[config.mk]
export PLATFORM = asap7
export DESIGN_NAME = serial_modadd_ctrl
export DESIGN_NICKNAME = d
export VERILOG_FILES = /design/src/rtl/serial_modadd_ctrl.sv
export SDC_FILE = /design/constraint.sdc
export NUM_CORES = 1
export LEC_CHECK = 0
export BUFFER_PORTS_ARGS = -buffer_cell BUFx2_ASAP7_75t_R
export CAP_MARGIN = 20
export CORE_MARGIN = 2
export CORE_UTILIZATION = 64
export CORNER = WC
export CTS_CLUSTER_DIAMETER = 5
export DETAILED_ROUTE_END_ITERATION = 12
export GPL_TIMING_DRIVEN = 0
export PLACE_DENSITY = 0.95
export SLEW_MARGIN = 20
export SYNTH_ARGS = -nofsm -noshare
export SYNTH_HDL_FRONTEND = slang
export SYNTH_SLANG_ARGS = --single-unit
export TNS_END_PERCENT = 50
[constraint.sdc]
# times in ps, capacitances in fF
create_clock -name clk -period 1805 [get_ports clk]
set_clock_uncertainty 20 [all_clocks]
set_input_delay 90.25 -clock clk [delete_from_list [all_inputs] [get_ports clk]]
set_output_delay 90.25 -clock clk [all_outputs]
set_load 1 [all_outputs]
[src/rtl/serial_modadd_ctrl.sv]
// serial_modadd_ctrl: bit-serial (a + b) mod q using one shared full-adder slice.
// One pass forms a + b, a second forms sum - q, and the reduced value is selected.
module full_adder (
  input  logic A,
  input  logic B,
  input  logic Cin,
  output logic C,
  output logic S
);
  assign S = A ^ B ^ Cin;
  assign C = (A & B) | (Cin & (A ^ B));
endmodule

module serial_modadd_ctrl #(
  parameter int W = 16
) (
  input  logic         clk,
  input  logic         rst,
  input  logic         start,
  input  logic [W-1:0] a,
  input  logic [W-1:0] b,
  input  logic [W-1:0] q,
  output logic         ready,
  output logic         busy,
  output logic         done,
  output logic [W-1:0] result
);
  localparam int CW = $clog2(W);
  typedef enum logic [1:0] {S_IDLE, S_ADD, S_SUB, S_DONE} state_t;
  state_t         state_q;
  logic [W-1:0]   op_a_q, op_b_q, modq_q, sum_q, diff_q, result_q;
  logic [CW-1:0]  cnt_q;
  logic           cf_q, c_add_q, done_q;
  logic           fa_a, fa_b, fa_c, fa_s, last;
  logic [W-1:0]   sum_rot_d, diff_d;
  assign last      = cnt_q == CW'(W - 1);
  assign fa_a      = state_q == S_SUB ? sum_q[0] : op_a_q[0];
  assign fa_b      = state_q == S_SUB ? ~modq_q[0] : op_b_q[0];
  assign sum_rot_d = {sum_q[0], sum_q[W-1:1]};
  assign diff_d    = {fa_s, diff_q[W-1:1]};
  full_adder u_fa (.A(fa_a), .B(fa_b), .Cin(cf_q), .C(fa_c), .S(fa_s));
  assign ready  = state_q == S_IDLE;
  assign busy   = state_q == S_ADD || state_q == S_SUB;
  assign done   = done_q;
  assign result = result_q;
  always_ff @(posedge clk or posedge rst) begin
    if (rst) begin
      state_q  <= S_IDLE;
      op_a_q   <= '0;
      op_b_q   <= '0;
      modq_q   <= '0;
      sum_q    <= '0;
      diff_q   <= '0;
      result_q <= '0;
      cnt_q    <= '0;
      cf_q     <= 1'b0;
      c_add_q  <= 1'b0;
      done_q   <= 1'b0;
    end else begin
      done_q <= 1'b0;
      case (state_q)
        S_IDLE: if (start) begin
          op_a_q  <= a;
          op_b_q  <= b;
          modq_q  <= q;
          cf_q    <= 1'b0;
          cnt_q   <= '0;
          state_q <= S_ADD;
        end
        S_ADD: begin
          // carry is forced to 1 at the pass boundary: sum + ~q + 1 = sum - q
          cf_q   <= last ? 1'b1 : fa_c;
          sum_q  <= {fa_s, sum_q[W-1:1]};
          op_a_q <= op_a_q >> 1;
          op_b_q <= op_b_q >> 1;
          cnt_q  <= last ? '0 : cnt_q + 1'b1;
          if (last) begin
            c_add_q <= fa_c;
            state_q <= S_SUB;
          end
        end
        S_SUB: begin
          cf_q   <= fa_c;
          diff_q <= diff_d;
          sum_q  <= sum_rot_d;
          modq_q <= modq_q >> 1;
          cnt_q  <= last ? '0 : cnt_q + 1'b1;
          if (last) begin
            result_q <= (c_add_q | fa_c) ? diff_d : sum_rot_d;
            done_q   <= 1'b1;
            state_q  <= S_DONE;
          end
        end
        default: state_q <= S_IDLE;
      endcase
    end
  end
endmodule

==> flow_results.org, run 1 <==
** Status
- The run finished with clean final reports.

** Cells and area
- Total of fill cells in the finished design :: 558
- Layout-stage area growth over the synthesis result :: 18.6%
- 0 antenna diodes ended up in the layout.
- Area taken by multi-input logic gates :: 33.2 um2
- Post-route standard cell area excluding fillers :: 94.8 um2
- In the final layout, flip-flops and latches occupy 39.4 um2.
- Of the cells placed in the final design, the portion with a size suffix greater than 1 is 0.298.
- The final layout contains 795 nets.

** Synthesis
- After synthesis the cells add up to 79.9 um2.
- Yosys warning total :: 1
- Library cells used by synthesis :: 32
- The synthesized design spends more area on one cell type than any other, namely DFFASRHQNx1.
- Largest cells by area after synthesis :: DFFASRHQNx1 (49%), AND3x1 (7.1%), AOI21x1 (7.0%)
- Of the synthesized area, sequential elements account for 0.493.
- A synthesized cell averages 0.144 um2.
- Cell count after synthesis :: 556
- In this run, synthesis produced a sequential element count of 104.
- Area share of the largest cell type after synthesis :: 0.493

** Route
- DRT iter0 DRCs :: 178
- Average vias per placed instance :: 6.82
- DRC violations left :: 0
- Overall routed net length :: 1.56 mm
- Total via count in the routed design :: 5649
- First drt pass iteration count :: 4
- Routed wire length per instance :: 1.88 um
- Antenna Nets Post-Route :: 0

** Pwr
- For this design the ratio of total power to cell area is 2360 nW/um2.
- Maximum vdd ir drop :: 1.41 mV
- Cell leakage power :: 985 nW
- The design draws 0.223 mW.

** Floorplan
- After floorplanning, the core was sized to cover 120 um2.
- Placement row count :: 40
- The initial utilization of the core area, before any placement, comes to 0.669.
- Vertical extent of the die :: 15.2 um
- The die covers 230 um2.
- From left edge to right edge, the die measures 15.2 um.
- Count of pins on the block boundary :: 70

** Clocking
- CTS clock-pin slew for the worst setup and hold paths :: 44 ps
- The cell sitting at the root of the clock tree is a BUFx4.
- The number of gates resized after CTS was 0.
- Htree depth :: 3
- Insertion delay to the later sink of the worst-skew pair :: 97 ps
- Once the clock tree was built, the setup fixing pass inserted 0 buffers.
- CTS Buffer Depth :: 2
- Post-CTS Hold Buffers :: 1
- CTS Buf Count :: 9
- Clock tree synthesis found a total of 104 sinks.
- Clock tree from TritonCTS :: done

** Timing
- Slew headroom :: 0.581
- RSZ-0062 raised after global routing :: false
- Setup violations remaining at the end of the flow were counted as 0.
- Across all hold checks on the routed design, the worst slack comes to 8.89 ps.
- Final critical-path required period :: 662 ps
- The number of hold-slack violations in the final timing report was 0.
- Period Utilization, post-route :: 0.367
- The number of pins exceeding their max-slew limit in the final report was 0.
- Static timing analysis puts the maximum clock frequency at 1.51 GHz.
- At the pin with the least slew margin, the transition time is 134 ps.
- Setup TNS :: 0 ps

** Setup path
- The worst setup path is launched from a flip-flop.
- The worst setup path is of the flip-flop to flip-flop kind.
- Largest fanout on the critical path :: 10
- Category of the worst setup path capture point :: flip-flop
- In this design, the critical path's most frequently occurring cell is BUFx2.
- Arrival time of the worst setup path :: 710 ps
- Walking the worst path, the cells encountered are INVx2 > AND2x2 > BUFx2 > OA21x2 > FAx1 > BUFx2 > BUFx2 > AND3x1 > AO21x1 > NAND2x1 > OA21x2.
- The kind of cell with the highest combined delay along the critical path is buffers and inverters.
- At the worst endpoint, the required time is 1854 ps.
- Slowest cell delay on critical path :: 134 ps
- Library cell contributing the largest single delay on the critical path :: DFFASRHQNx1
- Worst Path Buf+Inv :: 4

** GRT
- Global-route wire length before repair :: 2.56 mm
- The via count of the first global-routing pass came to 5267.
- For this run, the total global-route usage over all layers was measured as 0.0836.
- Remaining global-route overflow :: 0
- Maximum number of pins on one net before global-route repair :: 33

** Worst hold path
- Hold WC Path Type :: primary input to asynchronous set/reset pin

** Placement
- Total placed instance area :: 92.8 um2
- Half-perimeter wire length after placement :: 1.24 mm
- The congestion estimate from routability-driven global placement came to 0.550.
- In this run the tool buffered the top-level ports with 69 buffer cells.

** Flow run
- Count of maximum capacitance violations :: 0
layer usage:
metal	wire length, um	vias up	global-route usage
M1	-	2125	-
M2	506	3084	0.182
M3	806	384	0.169
M4	178	56	0.0277
M5	68	0	0.0309
M6	0	0	0
M7	0	-	0
final timing paths:
check	depth (start not counted)	slack (ps)	from	end
min reg2reg	1	62	modq_q[9]$_DFFE_PP0P_	modq_q[9]$_DFFE_PP0P_
max	11	1143	state_q[1]$_DFFE_PP0P_	result[4]$_DFFE_PP0P_
max reg2reg	11	1143	state_q[1]$_DFFE_PP0P_	result[4]$_DFFE_PP0P_
max in group asynchronous	4	1664	rst	modq_q[12]$_DFFE_PP0P_
min	3	9	rst	op_a_q[13]$_DFFE_PP0P_
min in group clk	4	24	q[5]	modq_q[5]$_DFFE_PP0P_
cell usage in the layout (no fill, tap or decap):
cell type,count
DFFASRHQNx1,104
TIEHIx1,104
BUFx2,99
INVx1,70
AND3x1,65
AO21x1,50
AOI21x1,48
OA21x2,40
NOR2x1,23
OA211x2,20
OR3x1,19
NAND2x1,19
AND2x2,16
AOI22x1,10
BUFx3,9
BUFx4,9
OAI21x1,6
BUFx6f,5
BUFx4f,3
AO32x1,3
INVx4,3
BUFx16f,3
INVx3,2
INVx2,2
NAND2x2,2
BUFx10,2
BUFx8,2
XNOR2x2,1
AND4x1,1
OR3x2,1
OAI22x1,1
AND2x4,1
AND5x2,1
AOI211x1,1
XOR2x2,1
OR2x2,1
FAx1,1
cell families after synthesis:
logic type	count (synthesis)	share of synthesized area
DFF	104	0.493
other	1	0.000547
buffers and inverters	120	0.0910
and+or+nand+nor	149	0.168
xor gates and xnor gates	2	0.00401
AOI/OAI and AO/OA	179	0.240
adders and majority gates	1	0.00255
layout make-up:
type | instances | area share
Buffer | 46 | 0.0420
Clock buffer | 13 | 0.0177
Clock inverter | 3 | 0.00261
Multi-Input combinational cell | 331 | 0.350
Timing Repair Buffer | 73 | 0.0640
Inverter | 74 | 0.0352
Tie cell | 104 | 0.0480
Sequential cell | 104 | 0.416
Tap cell | 80 | 0.0246
synthesized netlist by cell type (all sizes together):
cell type	number
INV	74
OAI22	1
XNOR2	1
TIEHI	1
NOR2	23
AO32	3
AND2	17
AO21	50
XOR2	1
OA211	20
AOI211	1
BUF	46
DFFASRHQN	104
FA	1
AND4	1
AND5	1
OA21	40
NAND2	21
AND3	65
AOI22	10
AOI21	48
OR3	20
OR2	1
OAI21	6
worst register-to-register path, stage by stage, from the launching register on:
cell and delay, ps:
DFFASRHQNx1 134, INVx2 52, AND2x2 55, BUFx2 55, OA21x2 45, FAx1 35
BUFx2 60, BUFx2 57, AND3x1 36, AO21x1 36, NAND2x1 17, OA21x2 33
report_power, final:
group / total (mW) / switching [mW] / internal (mW)
combinational: 0.0991 / 0.0493 / 0.0491
sequential: 0.0930 / 0.0163 / 0.0765
clock: 0.0314 / 0.0171 / 0.0142
total: 0.223 / 0.0827 / 0.140
sequential cells by signal, indices dropped and copies added, names as in the netlist:
register / cells
c_add_q: 1
cf_q: 1
cnt_q: 4
diff_q: 15
done: 1
modq_q: 16
op_a_q: 16
op_b_q: 16
result: 16
state_q: 2
sum_q: 16
through the flow:
| step | setup slack (ps) | utilization | cells |
|---|---|---|---|
| 5_1_grt | 1118 | 0.793 | 828 |
| 3_3_place_gp | 1056 | 0.768 | 808 |
| 3_5_place_dp | 1152 | 0.776 | 811 |
| 4_1_cts | 1142 | 0.793 | 828 |
| 6_report | 1143 | 0.793 | 828 |
| 2_1_floorplan | 1206 | - | 659 |
Note: power is estimated with default switching activity, not from simulation.
==> run 2, diff against run 1 <==
ABC_AREA = 1   (was not set)
CORE_UTILIZATION = 59   (was 64)
PLACE_DENSITY = 0.91   (was 0.95)
clock period = 630 ps   (was 1805 ps; I/O delays follow)
==> flow_results.org, run 2 <==
** Route
- Overall routed net length :: 1.74 mm (+12%)
- Highest routing layer actually used :: M5
- The number of DRC violations after detailed routing was 0 (unchanged).
- The average routed wire per standard cell came to 1.85 um (-1.7%).
- DRT iter0 DRCs :: 183 (+2.8%)
- The M3 wire length is 911 um (+13%).
- The iteration count of the initial detailed-routing pass is 4 (unchanged).
- The wire length on M4 is 195 um (+9.6%).
- The residual antenna-violating net count after detailed routing came to 0 (unchanged).
- Total via count in the routed design :: 6123 (+8.4%)
- M2 Routed Length :: 565 um (+12%)
- Average vias per placed instance :: 6.50 (-4.7%)

** Pwr
- The power density over the cells is 5630 nW/um2 (+140%).
- The share of total power consumed by net switching was 0.398 (+0.0284).
- Combinational Power Share :: 0.461 (+0.018)
- The net switching power of the design was 0.235 mW (+180%).
- Maximum vdd ir drop :: 3.10 mV (+120%)
- Cell leakage power :: 1100 nW (+12%)
- The register share of total power is 0.410 (-0.006).
- The fraction of power consumed by the clock network was 0.129 (-0.011).
- The final total power came to 0.591 mW (+160%).
- The internal power of the cells was 0.354 mW (+150%).

** Synthesis
- Largest family of logic cells by synthesized area :: compound AO/OA/AOI/OAI gates
- Sequential cell area fraction in the yosys report :: 0.481 (-0.0118)
- The count of cell types in the netlist was 31 (-3.1%).
- Largest cells by area after synthesis :: DFFASRHQNx1 (48%), OAI21x1 (13%), AO21x1 (8.5%)
- Average footprint of a synthesized cell :: 0.149 um2 (+3.9%)
- The register bit total from synthesis is 104 (unchanged).
- Area of the mapped netlist :: 81.9 um2 (+2.4%)
- Area share of the largest cell type after synthesis :: 0.481 (-0.0118)
- By instance count, the leading cell after synthesis is DFFASRHQNx1.
- Area fraction in compound gates after synthesis :: 0.276 (+0.0352)
- The gate count after technology mapping came to 548 (-1.4%).
- Synth async-reset ratio :: 1.00 (unchanged)
- Adder-Cell Fraction of Synth Area :: 0.00249 (-0.0000609)
- Synth cell count leaders :: DFFASRHQNx1 (104), OAI21x1 (89), AO21x1 (80)
- The largest total area in the synthesized netlist belongs to DFFASRHQNx1.
- The warning count from the yosys run came to 1 (unchanged).
- Area share of xor/xnor cells in the synthesized design :: 0.00392 (-0.0000958)
- Leading register cell type out of synthesis :: DFFASRHQNx1
- The share of synthesized cell area in and, or, nand and nor gates was 0.148 (-0.0200).

** Clocking
- CTS Buffer Depth :: 2 (unchanged)
- Htree depth :: 3 (unchanged)
- The register clock-pin slew on the reported worst setup and hold paths is 44 ps (about the same).
- Buffer type at the clock tree root :: BUFx4
- Clock sink count :: 104 (unchanged)
- TritonCTS built the clock tree.
- The number of buffers added by the clock tree synthesis step came to 9 (unchanged).
- Insertion delay to the later sink of the worst-skew pair :: 97 ps (about the same)

** Cells and area
- The post-route cell area was 105 um2 (+11%).
- Fraction of layout cells with a size suffix above 1 :: 0.333 (+0.0348)
- The total area of sequential cells came to 39.4 um2 (unchanged).
- Most frequent cells in the layout :: BUFx2 (202), DFFASRHQNx1 (104), TIEHIx1 (104)
- Final core utilization :: 0.771 (-0.0215)
- Layout-stage area growth over the synthesis result :: 28.2%
- Number of inserted diodes :: 0 (unchanged)
- The count of nets after finishing is 903 (+14%).
- Area taken by multi-input logic gates :: 35.2 um2 (+6.2%)
- Most common cell after layout, fill and taps aside :: BUFx2
- The number of fill cells came to 554 (-0.72%).

** Floorplan
- Area enclosed by the die boundary :: 249 um2 (+8.1%)
- The width of the die is 15.8 um (+4.0%).
- Initial core utilization :: 0.602 (-0.0667)
- Core area :: 136 um2 (+14%)
- The total number of placement rows was 43 (+7.5%).
- The overall die height was 15.8 um (+4.0%).
- Count of pins on the block boundary :: 70 (unchanged)

** Setup path
- The largest stage delay on the critical path was 101 ps (-33 ps).
- Most frequent cell on the critical path :: AO21x1
- CP Launch Type :: flip-flop
- The signal on the critical path passes through INVx2 > NAND2x2 > BUFx3 > NOR2x1 > AO21x1 > FAx1 > NAND2x1 > BUFx2 > AO21x1 > OAI21x1.
- Arrival time of the worst setup path :: 648 ps (-63 ps)
- The critical path is of the flip-flop to flip-flop type.
- The internal reg-to-reg setup slack is 26 ps (-1117 ps).
- The critical-path maximum fanout was 10 (unchanged).
- The worst setup path is captured at a flip-flop.
- Data required, critical path :: 674 ps (-1180 ps)
- The slowest stage of the critical path is the DFFASRHQNx1 cell.

** GRT
- The final global-route overflow total is 0 (unchanged).
- Maximum number of pins on one net before global-route repair :: 33 (unchanged)
- The via count of the first global-routing pass was 5851 (+11%).
- The total global-route track usage came to 0.0865 (+0.00284).
- The global-route wire length before repair was 2.82 mm (+10%).

** Placement
- The final estimated routing congestion in global placement came to 0.559 (+1.7%).
- Half-perimeter wire length after placement :: 1.21 mm (-1.8%)
- The post-detailed-placement cell area was 94.9 um2 (+2.2%).
- The number of buffers inserted by port buffering is 69 (unchanged).

** Timing
- Fmax :: 1.66 GHz (+9.6%)
- Count of endpoints failing setup in the final report :: 0 (unchanged)
- Worst-Margin Slew :: 184 ps (+49.9 ps)
- Setup TNS :: 0 ps (unchanged)
- Slew headroom :: 0.425 (-0.156)
- Setup repair after global routing left no endpoint under its margin.
- Final critical-path required period :: 604 ps (-58.0 ps)
- Worst hold slack after final layout :: 13.4 ps (+4.52 ps)
- The number of hold-slack violations in the final timing report is 0 (unchanged).
- Number of pins with negative max-slew slack in the final report :: 0 (unchanged)
- The final worst-path cycle share was 0.958 (+0.592).

** Worst hold path
- Hold WC Path Type :: primary input to flip-flop

** Status
- The flow ran to the end, and the final reports show no timing, DRC or antenna violations.

** Flow run
- The number of max-cap violations was 0 (unchanged).
## run 2: per-stage QoR
| stage | std cells | setup WS, ps |
|---|---|---|
| floorplan | 651 | 31.1 |
| global placement | 806 | -64.4 |
| detailed placement | 809 | -24.5 |
| CTS | 941 | 3.66 |
| global route | 942 | 6.32 |
| finish | 942 | 26.4 |
## run 2: critical path: cells and delay by family (launching register included)
kind	cells	cell delay (ps)
AOI/OAI and AO/OA	3	108
adders and majority gates	1	69
buffers and inverters	3	149
DFF	1	101
and+or+nand+nor	3	119
## run 2: path summary, 6_finish.rpt
kind	startpoint	to	cells after the start
worst min-delay path	start	op_b_q[14]$_DFFE_PP0P_	5
max in group asynchronous	rst	op_b_q[12]$_DFFE_PP0P_	6
worst max-delay path	state_q[1]$_DFFE_PP0P_	result[8]$_DFFE_PP0P_	10
worst max register to register	state_q[1]$_DFFE_PP0P_	result[8]$_DFFE_PP0P_	10
worst min register to register	op_a_q[14]$_DFFE_PP0P_	op_a_q[14]$_DFFE_PP0P_	1
min in group asynchronous	rst	modq_q[3]$_DFFE_PP0P_	6
## run 2: what timing repair did
item	4_1_cts	5_1_grt
setup buffers	2	1
gates cloned	0	0
hold buffers	114	0
endpoints found under the setup margin	16	16
pin swaps	1	1
endpoints found under the hold margin	89	0
resized for setup	1	3
## run 2: power groups by stage
stage / clock (mW) / combinational [mW] / sequential (mW)
4_1_cts: 0.0757 / 0.268 / 0.241
6_report: 0.0762 / 0.272 / 0.242
3_5_place_dp: 0 / 0.252 / 0.246
5_1_grt: 0.0805 / 0.285 / 0.245
2_1_floorplan: 0 / 0.223 / 0.241
3_3_place_gp: 0 / 0.246 / 0.246
## run 2: logic make-up after synthesis
group	Yosys count
AOI/OAI and AO/OA	213
and+or+nand+nor	128
DFF	104
buffers and inverters	99
xor gates and xnor gates	2
adders and majority gates	1
other	1
## run 2: area by class of cell
| type | instances | share of cell area |
|---|---|---|
| Buffer | 37 | 0.0415 |
| Sequential cell | 104 | 0.376 |
| Tap cell | 86 | 0.0239 |
| Clock buffer | 11 | 0.0101 |
| Multi-Input combinational cell | 344 | 0.336 |
| Timing Repair Buffer | 189 | 0.138 |
| Clock inverter | 5 | 0.00375 |
| Inverter | 62 | 0.0281 |
| Tie cell | 104 | 0.0433 |
## run 2: layer usage
layer,track usage,up-vias
M7,0,-
M6,0,0
M5,0.0236,0
M4,0.0263,57
M3,0.183,431
M2,0.188,3358
M1,-,2277
